File: src/rtl/apb_requester.sv
// APB requester: turns a valid/ready command into one APB transfer and returns the
// result on a valid/ready response channel. A watchdog aborts transfers that the
// completer stalls for too long.
module apb_requester #(
    parameter int unsigned ADDR_W  = 12,
    parameter int unsigned DATA_W  = 32,
    parameter int unsigned TIMEOUT = 16,
    parameter logic [2:0]  PROT    = 3'b000
) (
    input  logic                PCLK,
    input  logic                PRESET,
    // Command channel
    input  logic                cmd_valid,
    output logic                cmd_ready,
    input  logic                cmd_write,
    input  logic [ADDR_W-1:0]   cmd_addr,
    input  logic [DATA_W-1:0]   cmd_wdata,
    input  logic [DATA_W/8-1:0] cmd_strb,
    // Response channel
    output logic                rsp_valid,
    input  logic                rsp_ready,
    output logic [DATA_W-1:0]   rsp_rdata,
    output logic                rsp_err,
    output logic                rsp_timeout,
    // APB bus
    output logic                PSEL,
    output logic                PENABLE,
    output logic                PWRITE,
    output logic [ADDR_W-1:0]   PADDR,
    output logic [DATA_W-1:0]   PWDATA,
    output logic [DATA_W/8-1:0] PSTRB,
    output logic [2:0]          PPROT,
    input  logic                PREADY,
    input  logic [DATA_W-1:0]   PRDATA,
    input  logic                PSLVERR
);

    // Counter must be able to hold TIMEOUT; keep at least one bit when disabled.
    localparam int unsigned     CNT_W    = (TIMEOUT > 0) ? $clog2(TIMEOUT + 1) : 1;
    localparam logic [CNT_W-1:0] CNT_LAST = (TIMEOUT > 0) ? CNT_W'(TIMEOUT - 1) : '0;

    typedef enum logic [1:0] {
        StIdle,
        StSetup,
        StAccess,
        StResp
    } state_t;

    state_t           state;
    logic [CNT_W-1:0] wait_cnt;
    logic             timeout_hit;

    // Last permitted wait cycle; only meaningful when the watchdog is enabled.
    assign timeout_hit = (TIMEOUT != 0) && (wait_cnt == CNT_LAST);

    assign PPROT = PROT;

    // Transfer FSM; every output is registered and updated on state transitions.
    always_ff @(posedge PCLK) begin
        if (PRESET) begin
            state       <= StIdle;
            wait_cnt    <= '0;
            cmd_ready   <= 1'b0;
            rsp_valid   <= 1'b0;
            rsp_rdata   <= '0;
            rsp_err     <= 1'b0;
            rsp_timeout <= 1'b0;
            PSEL        <= 1'b0;
            PENABLE     <= 1'b0;
            PWRITE      <= 1'b0;
            PADDR       <= '0;
            PWDATA      <= '0;
            PSTRB       <= '0;
        end else begin
            unique case (state)
                StIdle: begin
                    if (cmd_valid && cmd_ready) begin
                        // Bus address/data registers double as the command holding registers.
                        cmd_ready <= 1'b0;
                        PWRITE    <= cmd_write;
                        PADDR     <= cmd_addr;
                        PWDATA    <= cmd_wdata;
                        PSTRB     <= cmd_write ? cmd_strb : '0;
                        PSEL      <= 1'b1;
                        PENABLE   <= 1'b0;
                        state     <= StSetup;
                    end else begin
                        cmd_ready <= 1'b1;
                    end
                end
                StSetup: begin
                    PENABLE  <= 1'b1;
                    wait_cnt <= '0;
                    state    <= StAccess;
                end
                StAccess: begin
                    if (PREADY) begin
                        PSEL        <= 1'b0;
                        PENABLE     <= 1'b0;
                        rsp_valid   <= 1'b1;
                        rsp_rdata   <= PWRITE ? '0 : PRDATA;
                        rsp_err     <= PSLVERR;
                        rsp_timeout <= 1'b0;
                        state       <= StResp;
                    end else if (timeout_hit) begin
                        // Deliberate protocol abort: drop the bus mid-transfer.
                        PSEL        <= 1'b0;
                        PENABLE     <= 1'b0;
                        rsp_valid   <= 1'b1;
                        rsp_rdata   <= '0;
                        rsp_err     <= 1'b1;
                        rsp_timeout <= 1'b1;
                        state       <= StResp;
                    end else begin
                        wait_cnt <= wait_cnt + CNT_W'(1);
                    end
                end
                StResp: begin
                    if (rsp_ready) begin
                        rsp_valid <= 1'b0;
                        cmd_ready <= 1'b1;
                        state     <= StIdle;
                    end
                end
                default: begin
                    state <= StIdle;
                end
            endcase
        end
    end

endmodule

File: config.mk
export PLATFORM = asap7
export DESIGN_NAME = apb_requester
export DESIGN_NICKNAME = d
export VERILOG_FILES = /design/src/rtl/apb_requester.sv
export SDC_FILE = /design/constraint.sdc
export NUM_CORES = 1
export LEC_CHECK = 0
export BUFFER_PORTS_ARGS = -buffer_cell BUFx4_ASAP7_75t_R
export CAP_MARGIN = 5
export CORE_MARGIN = 3
export CORE_UTILIZATION = 45
export CORNER = TC
export CTS_CLUSTER_DIAMETER = 30
export DETAILED_ROUTE_END_ITERATION = 16
export HOLD_SLACK_MARGIN = 10.0
export PLACE_DENSITY = 0.77
export SLEW_MARGIN = 20
export SYNTH_ARGS = -nofsm -noshare
export SYNTH_HDL_FRONTEND = slang
export SYNTH_SLANG_ARGS = --single-unit
File: constraint.sdc
# times in ps, capacitances in fF
create_clock -name PCLK -period 230 [get_ports PCLK]
set_input_delay 69 -clock PCLK [delete_from_list [all_inputs] [get_ports PCLK]]
set_output_delay 69 -clock PCLK [all_outputs]
set_load 1 [all_outputs]
==> flow_metrics.py, run 1 <==
metrics = {
    "clock_network": {
        "clk_pin_slew_ps": 28,
        "cts_buffers": 9,
        "cts_max_level": 3,
        "clkSinkCount": 94,
        "cts_tree": "built",
        "cts_root_buf": "BUFx4",
        "clock_latency_ps": 66,
        "cts_buffer_depth": 2,
        "cts-hold-fix-buffers": 0,
    },
    "synthesis": {
        "yosysWarnings": 1,
        "synthArstFlopShare_pct": 0,
        "ys_top_cells_by_area": "DFFHQNx1 (47%), OA211x2 (9.7%), INVx1 (7.1%)",
        "synth_most_common_cell": "INVx1",
        "yosysTopAreaCell": "DFFHQNx1",
        "netlist_top_cells_count": "INVx1 (96), DFFHQNx1 (94), OA211x2 (49)",
        "synth-main-ff-cell": "DFFHQNx1",
        "synthCells": 472,
        "synth-simple-area-share_pct": 21.9,
        "synth_xor_area_share_pct": 0,
        "synth_compound_area_share_pct": 18.9,
        "synth_area_um2": 58.9,
        "synthAdderAreaFrac_pct": 0,
        "syn_avg_cell_area_um2": 0.125,
        "ys_ff_latch": 94,
        "yosysSeqAreaShare_pct": 46.6,
        "netlist.area_leader.share_pct": 46.6,
        "synth_comb_area_leader": "simple AND/OR/NAND/NOR gates",
        "synthDistinctLibCells": 25,
    },
    "run": {
        "maxCapViolCount": 0,
    },
    "die": {
        "ios": 177,
        "initial_core_util_pct": 46.7,
        "fp-row-count": 41,
        "core_area_um2": 126,
        "die_y_um": 17.4,
        "die_w_um": 17.4,
        "die-area_um2": 304,
    },
    "detailed_routing": {
        "detail-route-antenna-nets": 0,
        "wl_per_cell_um": 2.26,
        "via_count": 5010,
        "routed-wl-m4_um": 395,
        "viasPerCell": 6.31,
        "drc": 0,
        "highest_layer": "M5",
        "wl_m2_um": 576,
        "drt-pass1-iter-count": 4,
        "dr.first_iter.drc_count": 135,
        "drt_wl_total_um": 1790,
        "dr_wl_m3_um": 678,
    },
    "sta": {
        "grt_setup_unrepaired": "yes",
        "min_period_ps": 239,
        "clock_skew_ps": 4.60,
        "relSlewSlack_pct": 75.6,
        "slew_violations": 0,
        "fin_ws_ps": -8.88,
        "max_freq_ghz": 4.19,
        "worstMarginPinSlew_ps": 78.2,
        "finalHoldViolCount": 0,
        "holdWs_ps": 37.9,
        "setup_violations": 60,
        "fin_crit_sh_pct": 104,
    },
    "setup_path": {
        "reg2reg_from": "state[0]",
        "crit_path_end_kind": "flop",
        "start_kind": "flop",
        "crit_path_max_incr_delay_ps": 74,
        "critPathKind": "flop to flop",
        "worstRegToRegCells": 5,
        "cp_slowest_cell": "DFFHQNx1",
        "r2r-end": "PADDR[3]",
        "cp.arrival_ps": 301,
        "worstPathRequired_ps": 292,
        "path_cells": "INVx5 > OR4x2 > BUFx6f > OR2x2 > OA211x2",
        "path_max_fanout": 26,
        "r2r_slack_ps": -9,
        "crit_start": "state[0]",
    },
    "min_path": {
        "hold_end": "PSEL",
        "hold_path_class": "primary input to flop",
        "worstHoldStart": "PRESET",
        "min_path_cells": 3,
    },
    "status": {
        "status": "finished, violations left",
        "violations": "negative setup slack",
    },
    "power_and_ir_drop": {
        "ir_drop_mv": 4.91,
        "p_leak_nw": 104,
        "power.total_w": 0.00117,
        "powerDensity_nw_per_um2": 13200,
    },
    "placement": {
        "portBuffers": 173,
        "place_hpwl_um": 1390,
        "gp_routability_congestion": 0.539,
        "dpl_worst_slack_ps": -23.9,
    },
    "final_layout": {
        "syn_to_final_growth_pct": 50.1,
        "fin_nets": 794,
        "fill_cells": 624,
        "diodes": 0,
        "drive_above_1_share_pct": 55.5,
    },
    "global_routing": {
        "grt.total_usage_pct": 6.88,
        "grt_pass1_vias": 4773,
        "grt_max_degree": 49,
        "gr-total-overflow": 0,
        "grt_pass1_wl_um": 2600,
    },
}
## timing repair
action | 4_1_cts | 5_1_grt
resized for setup | 84 | 18
gates cloned | 0 | 1
setup buffers | 33 | 18
setup endpoints to repair | 122 | 164
pin swaps | 12 | 1
## worst max-delay path by stage
stage                  to
4_1_cts         PADDR[11]
2_1_floorplan  PWDATA[19]
3_5_place_dp   PWDATA[24]
5_1_grt          PADDR[3]
3_3_place_gp   PWDATA[31]
6_report         PADDR[3]
## cells by family (layout without fill, tap and decap cells)
logic type,after synthesis,after routing
buf+inv,134,372
other cells,1,3
simple gates,140,140
flops,94,94
compound gates,103,103
## metrics by stage
step / cells / utilization (%) / setup TNS [ps] / area [um^2]
finish: 794 / 70.0 / -262 / 88.4
global route: 794 / 70.0 / -942 / 88.4
CTS: 775 / 68.5 / -191 / 86.4
detailed placement: 726 / 63.2 / -1146 / 79.7
global placement: 726 / 63.2 / -1099 / 79.7
floorplan: 474 / - / -607 / 59.0
## where the power goes
part	switching [W]	leakage, nW	total (W)	internal (W)
clock network	0.000165	3.52	0.000376	0.000212
registers	0.0000110	20.8	0.000538	0.000527
logic	0.000105	80.0	0.000256	0.000151
total	0.000280	104	0.00117	0.000890
## layout make-up
class / instances / area, um^2 / area share [%]
sequential: 94 / 27.4 / 31.0
tie: 3 / 0.131 / 0.149
tap: 82 / 2.39 / 2.71
inverter: 98 / 4.45 / 5.03
clock inverter: 1 / 0.102 / 0.116
clock buffer: 15 / 2.43 / 2.76
timing repair buffer: 258 / 27.4 / 31.0
multi-input combinational: 243 / 24.1 / 27.2
## per-layer routing
layer | global-route usage [%] | vias to the layer above
M1 | - | 2000
M7 | 0 | -
M6 | 0 | 0
M3 | 10.9 | 384
M2 | 12.0 | 2533
M4 | 7.94 | 93
M5 | 3.88 | 0
## worst max-delay path, delay by kind of cell, from the launching register on
kind / cells / cell delay (ps)
buf+inv: 2 / 39
compound gates: 1 / 35
simple gates: 2 / 81
flops: 1 / 74
## registers in the layout, indices dropped and copies added, names as in the netlist, 2 cells and up
| signal | count |
|---|---|
| rsp_rdata | 32 |
| PSTRB | 4 |
| PADDR | 12 |
| wait_cnt | 5 |
| state | 2 |
| PWDATA | 32 |
## cell usage in the layout (no fill, tap or decap), types with 3 or more instances in the layout
cell,synthesis,routed
BUFx3,0,69
INVx2,1,7
BUFx4f,0,86
BUFx6f,6,19
INVx1,96,90
AO21x1,40,40
BUFx4,0,95
AND2x2,7,7
OA21x2,7,7
OR2x2,46,46
OA211x2,49,49
NOR2x1,33,33
AND4x1,35,34
AND3x1,12,12
TIELOx1,1,3
DFFHQNx1,94,94
(Power assumes the default switching activity.)
==> run 2, diff against run 1 <==
- CORE_UTILIZATION: 45 -> 50
- PLACE_DENSITY: 0.77 -> 0.81
- clock period: 230 -> 260 ps (I/O delays scaled with it)
==> run 2 against run 1 <==
Effect of this change: the run now ends clean; first-iteration DRC count down 27%; global-route usage up 0.086 points; final cell count down 9.2%; routed wire length down 7.1%; critical path type unchanged.
==> flow_metrics.py, run 2 (synthesis results as in run 1) <==
metrics = {
    "placement": {
        "place_hpwl_um": 1310,
        "place_inst": 705,
        "dpl_cell_area_um2": 77.9,
        "gp_routability_congestion": 0.568,
        "portBuffers": 173,
        "dpl_worst_slack_ps": -3.54,
    },
    "clock_network": {
        "cts_buffers": 9,
        "cts_buffer_depth": 2,
        "cts_tree": "built",
        "cts_max_level": 3,
        "clkSinkCount": 94,
        "cts_resized": 0,
        "clock_latency_ps": 65,
        "cts_root_buf": "BUFx4",
        "clk_pin_slew_ps": 26,
    },
    "setup_path": {
        "cp.arrival_ps": 312,
        "worstRegToRegCells": 5,
        "path_max_fanout": 31,
        "cp-endpoint": "PWDATA[31]",
        "cp.depth": 5,
        "worstPathRequired_ps": 321,
        "r2r-end": "PWDATA[31]",
        "path_buf_inv": 2,
        "path_cells": "INVx5 > OR4x2 > BUFx6f > OR2x2 > OA211x2",
        "r2r_slack_ps": 9,
        "crit_path_end_kind": "flop",
        "cp_top_family": "simple AND/OR/NAND/NOR gates",
        "crit_start": "state[0]",
        "critPathKind": "flop to flop",
        "crit_path_max_incr_delay_ps": 76,
        "start_kind": "flop",
        "cp_slowest_cell": "DFFHQNx1",
        "reg2reg_from": "state[0]",
    },
    "detailed_routing": {
        "viasPerCell": 6.43,
        "via_count": 4637,
        "routed-wl-m4_um": 366,
        "wl_per_cell_um": 2.31,
        "drt-pass1-iter-count": 4,
        "wl_m2_um": 549,
        "drt_wl_total_um": 1670,
        "detail-route-antenna-nets": 0,
        "dr.first_iter.drc_count": 99,
        "drc": 0,
        "dr_wl_m3_um": 599,
    },
    "run": {
        "maxCapViolCount": 0,
    },
    "power_and_ir_drop": {
        "p_leak_nw": 86.3,
        "ir_drop_mv": 5.41,
        "powerDensity_nw_per_um2": 11800,
        "power.total_w": 0.000943,
    },
    "die": {
        "die_w_um": 16.8,
        "die_y_um": 16.8,
        "ios": 177,
        "fp-row-count": 39,
        "die-area_um2": 284,
        "initial_core_util_pct": 51.8,
        "core_area_um2": 114,
    },
    "sta": {
        "min_period_ps": 251,
        "max_freq_ghz": 3.98,
        "setup_violations": 0,
        "fin_ws_ps": 8.84,
        "grt_setup_unrepaired": "no",
        "relSlewSlack_pct": 72.8,
        "fin_crit_sh_pct": 96.6,
        "worstMarginPinSlew_ps": 87.0,
        "slew_violations": 0,
        "finalHoldViolCount": 0,
        "clock_skew_ps": 3.97,
    },
    "final_layout": {
        "syn_to_final_growth_pct": 35.6,
        "fin_nets": 726,
        "fin_cells": 721,
        "final_cell_mix": "BUFx4 (182), INVx1 (96), DFFHQNx1 (94)",
        "drive_above_1_share_pct": 49.5,
        "finalInstanceArea_um2": 79.8,
        "fill_cells": 603,
        "final_common_cell": "BUFx4",
        "largestRegisters": "PWDATA: 32 flops, rsp_rdata: 32 flops, PADDR: 12 flops",
        "diodes": 0,
    },
    "global_routing": {
        "grt_max_degree": 59,
        "grt_pass1_wl_um": 2480,
        "grt_pass1_vias": 4485,
        "grt.total_usage_pct": 6.97,
        "gr-total-overflow": 0,
    },
    "min_path": {
        "min_path_cells": 2,
        "hold_path_class": "primary input to flop",
    },
    "status": {
        "status": "complete, no violations",
    },
}
[run 2: cell count changes in the layout (fill, tap and decap cells not counted), sizes merged]
cell / before / now
BUF: 273 / 203
INV: 99 / 100
[run 2: worst min path at each step]
stage | start | endpoint | slack, ps
2_1_floorplan | rsp_timeout | rsp_timeout | 56
3_3_place_gp | rsp_timeout | rsp_timeout | 58
3_5_place_dp | rsp_err | rsp_err | 58
4_1_cts | PREADY | rsp_timeout | 37
5_1_grt | PREADY | rsp_timeout | 37
6_report | PREADY | rsp_timeout | 40
[run 2: where the power goes]
part           total [W]  internal [W]  switching [W]  leakage (nW)
Sequential      0.000476      0.000466     0.00000975          20.8
Clock           0.000267      0.000127       0.000140          2.39
Combinational   0.000200      0.000118      0.0000822          63.0
[run 2: metrics by stage]
| stage | setup TNS (ps) | util, % | hold slack, ps |
|---|---|---|---|
| 3_3_place_gp | -81.6 | 68.5 | 57.8 |
| 5_1_grt | 0 | 70.2 | 37.3 |
| 4_1_cts | 0 | 70.2 | 37.4 |
| 2_1_floorplan | 0 | - | 55.8 |
| 6_report | 0 | 70.2 | 40.1 |
| 3_5_place_dp | -86.7 | 68.5 | 58.1 |
[run 2: cell type report]
class	count	area, um^2	area share (%)
flip-flops and latches	94	27.4	34.4
multi-input cells	243	24.0	30.1
repair buffers	190	19.8	24.8
inverters	98	4.36	5.46
well taps	78	2.27	2.85
clock buffers	13	1.71	2.14
clock inverters	2	0.146	0.183
tie cells	3	0.131	0.164
[run 2: per-layer routing]
layer	GRT usage, %	vias to the layer above	part of all wire (%)
M1	-	1863	-
M6	0	0	0
M2	12.7	2335	33
M3	10.5	337	36
M4	7.75	102	22
M7	0	-	0
M5	4.20	0	9.1
[run 2: repair_timing]
action                     CTS  global route
setup endpoints to repair    1             0
setup buffers                1             0
hold buffers                 0             0
==> run 3, diff against run 2 <==
- ABC_AREA: unset -> 1
- CORE_UTILIZATION: 50 -> 51
- PLACE_DENSITY: 0.81 -> 0.82
==> run 3 against run 2 <==
Effect of this change: routed wire length up 6.1%; final area rose by 5.0%; combinational power increased by 120%; register-to-register slack better by 6 ps; total power grew 35%; critical path type is now flop to output pin; largest cell class unchanged; largest power group unchanged; highest routed layer unchanged.
==> flow_metrics.py, run 3 <==
metrics = {
    "status": {
        "status": "complete, no violations",
    },
    "power_and_ir_drop": {
        "ir_drop_mv": 9.35,
        "power.share.clock_pct": 22.2,
        "pwr-share-seq_pct": 43.8,
        "p_int_w": 0.000893,
        "power.total_w": 0.00128,
        "p_sw_share_pct": 30.0,
        "p_leak_nw": 87.6,
        "switching_power_w": 0.000383,
        "powerDensity_nw_per_um2": 15200,
        "combPwrFrac_pct": 34.0,
    },
    "clock_network": {
        "cts_tree": "built",
        "cts-hold-fix-buffers": 0,
        "cts_buffers": 9,
        "clkSinkCount": 94,
        "cts_buffer_depth": 2,
        "cts_max_level": 3,
        "clk_pin_slew_ps": 29,
        "cts_root_buf": "BUFx4",
        "clock_latency_ps": 66,
    },
    "die": {
        "initial_core_util_pct": 52.6,
        "die_y_um": 17.1,
        "core_area_um2": 120,
        "fp-row-count": 40,
        "die_w_um": 17.1,
        "ios": 177,
        "die-area_um2": 292,
    },
    "setup_path": {
        "crit_path_max_incr_delay_ps": 67,
        "critPathKind": "flop to output pin",
        "worstRegToRegCells": 5,
        "start_kind": "flop",
        "cp.arrival_ps": 172,
        "r2r-end": "rsp_rdata[2]",
        "crit_path_end_kind": "output pin",
        "path_max_fanout": 3,
        "cp_slowest_cell": "DFFHQNx1",
        "worstPathRequired_ps": 182,
        "r2r_slack_ps": 14,
        "path_cells": "INVx1 > BUFx4",
        "reg2reg_from": "state[1]",
    },
    "sta": {
        "max_freq_ghz": 4.00,
        "clock_skew_ps": 4.03,
        "relSlewSlack_pct": 70.1,
        "grt_setup_unrepaired": "no",
        "min_period_ps": 250,
        "worstMarginPinSlew_ps": 95.6,
        "setup_violations": 0,
        "finalHoldViolCount": 0,
        "slew_violations": 0,
        "setup_tns_ps": 0,
        "fin_crit_sh_pct": 96.1,
    },
    "final_layout": {
        "ff_latch_area_um2": 27.4,
        "final_common_cell": "BUFx4",
        "drive_above_1_share_pct": 47.8,
        "diodes": 0,
        "fin_nets": 773,
        "fill_cells": 617,
        "multi_input_area_um2": 26.1,
        "largestRegisters": "PWDATA: 32 flops, rsp_rdata: 32 flops, PADDR: 12 flops",
        "finalInstanceArea_um2": 83.8,
        "syn_to_final_growth_pct": 33.3,
        "final_cell_mix": "BUFx4 (182), INVx1 (127), OA21x2 (101)",
    },
    "synthesis": {
        "netlist_top_cells_count": "INVx1 (129), OA21x2 (101), DFFHQNx1 (94)",
        "synth_area_um2": 62.9,
        "synth-main-ff-cell": "DFFHQNx1",
        "yosysTopAreaCell": "DFFHQNx1",
        "syn_avg_cell_area_um2": 0.120,
        "ys_top_cells_by_area": "DFFHQNx1 (44%), OA21x2 (16%), INVx1 (9.0%)",
        "synthDistinctLibCells": 27,
        "synthArstFlopShare_pct": 0,
        "yosysWarnings": 1,
        "yosysSeqAreaShare_pct": 43.6,
        "ys_ff_latch": 94,
        "synth_most_common_cell": "INVx1",
        "synthCells": 522,
        "netlist.area_leader.share_pct": 43.6,
    },
    "detailed_routing": {
        "dr.first_iter.drc_count": 97,
        "viasPerCell": 6.36,
        "drt_wl_total_um": 1770,
        "wl_per_cell_um": 2.29,
        "detail-route-antenna-nets": 0,
        "via_count": 4907,
        "drc": 0,
        "drt-pass1-iter-count": 3,
    },
    "min_path": {
        "min_path_cells": 2,
        "hold_end": "PSEL",
        "hold_path_class": "primary input to flop",
        "worstHoldStart": "PRESET",
    },
    "placement": {
        "place_hpwl_um": 1410,
        "portBuffers": 173,
        "dpl_cell_area_um2": 81.7,
        "gp_routability_congestion": 0.532,
    },
    "global_routing": {
        "grt_pass1_vias": 4765,
        "grt_pass1_wl_um": 2630,
        "grt_max_degree": 37,
        "grt.total_usage_pct": 7.09,
        "gr-total-overflow": 0,
    },
    "run": {
        "maxCapViolCount": 0,
    },
}
run 3: critical path, delay by kind of cell, from the launching register on:
kind                   cells  cell delay, ps
buffers and inverters      2              39
DFF                        1              67
run 3: routing by layer:
metal,GRT usage [%],vias up,routed length [um]
M6,0,0,0
M1,-,1976,-
M3,12.6,302,763
M7,0,-,0
M2,12.2,2487,550
M4,3.89,142,196
M5,6.69,0,258
run 3: power groups by stage:
stage	clock, W	combinational [W]	sequential, W
3_3_place_gp	0	0.000434	0.000578
4_1_cts	0.000286	0.000441	0.000559
3_5_place_dp	0	0.000438	0.000579
2_1_floorplan	0	0.000278	0.000575
6_report	0.000284	0.000434	0.000559
5_1_grt	0.000298	0.000458	0.000562
run 3: what timing repair did:
action | 4_1_cts | 5_1_grt
setup buffers | 1 | 0
endpoints found under the setup margin | 1 | 0
resized for setup | 1 | 0
run 3: final cells by class:
type,count,share of cell area (%)
multi-input combinational,254,31.2
tap,80,2.78
tie,3,0.157
sequential,94,32.7
timing repair buffer,191,23.7
clock inverter,5,0.539
clock buffer,11,1.86
inverter,133,7.10
run 3: worst max path at each step:
stage,from,end,slack [ps],cells after the start
2_1_floorplan,cmd_valid,PSTRB[3],27,7
3_3_place_gp,cmd_valid,PSTRB[3],7,8
3_5_place_dp,cmd_valid,PWDATA[9],3,7
4_1_cts,cmd_ready,cmd_ready,7,2
5_1_grt,cmd_ready,cmd_ready,0.9,2
6_report,cmd_ready,cmd_ready,10,2
run 3: cell families after synthesis:
| kind of cell | share of synthesized area [%] |
|---|---|
| flip-flops | 43.6 |
| AO/OA/AOI/OAI | 29.6 |
| other | 0.0696 |
| buffers and inverters | 14.8 |
| XOR/XNOR | 0.255 |
| AND/OR/NAND/NOR | 11.7 |
run 3: stage by stage:
| stage | setup slack [ps] | hold WS (ps) | std cells | utilization [%] |
|---|---|---|---|---|
| final | 10.0 | 25.8 | 771 | 70.1 |
| after global routing | 0.883 | 21.4 | 771 | 70.1 |
| after detailed placement | 3.26 | 66.0 | 754 | 68.3 |
| after floorplan | 26.8 | 64.3 | 524 | - |
| after global placement | 7.24 | 65.5 | 754 | 68.3 |
| after CTS | 6.87 | 23.7 | 771 | 70.1 |
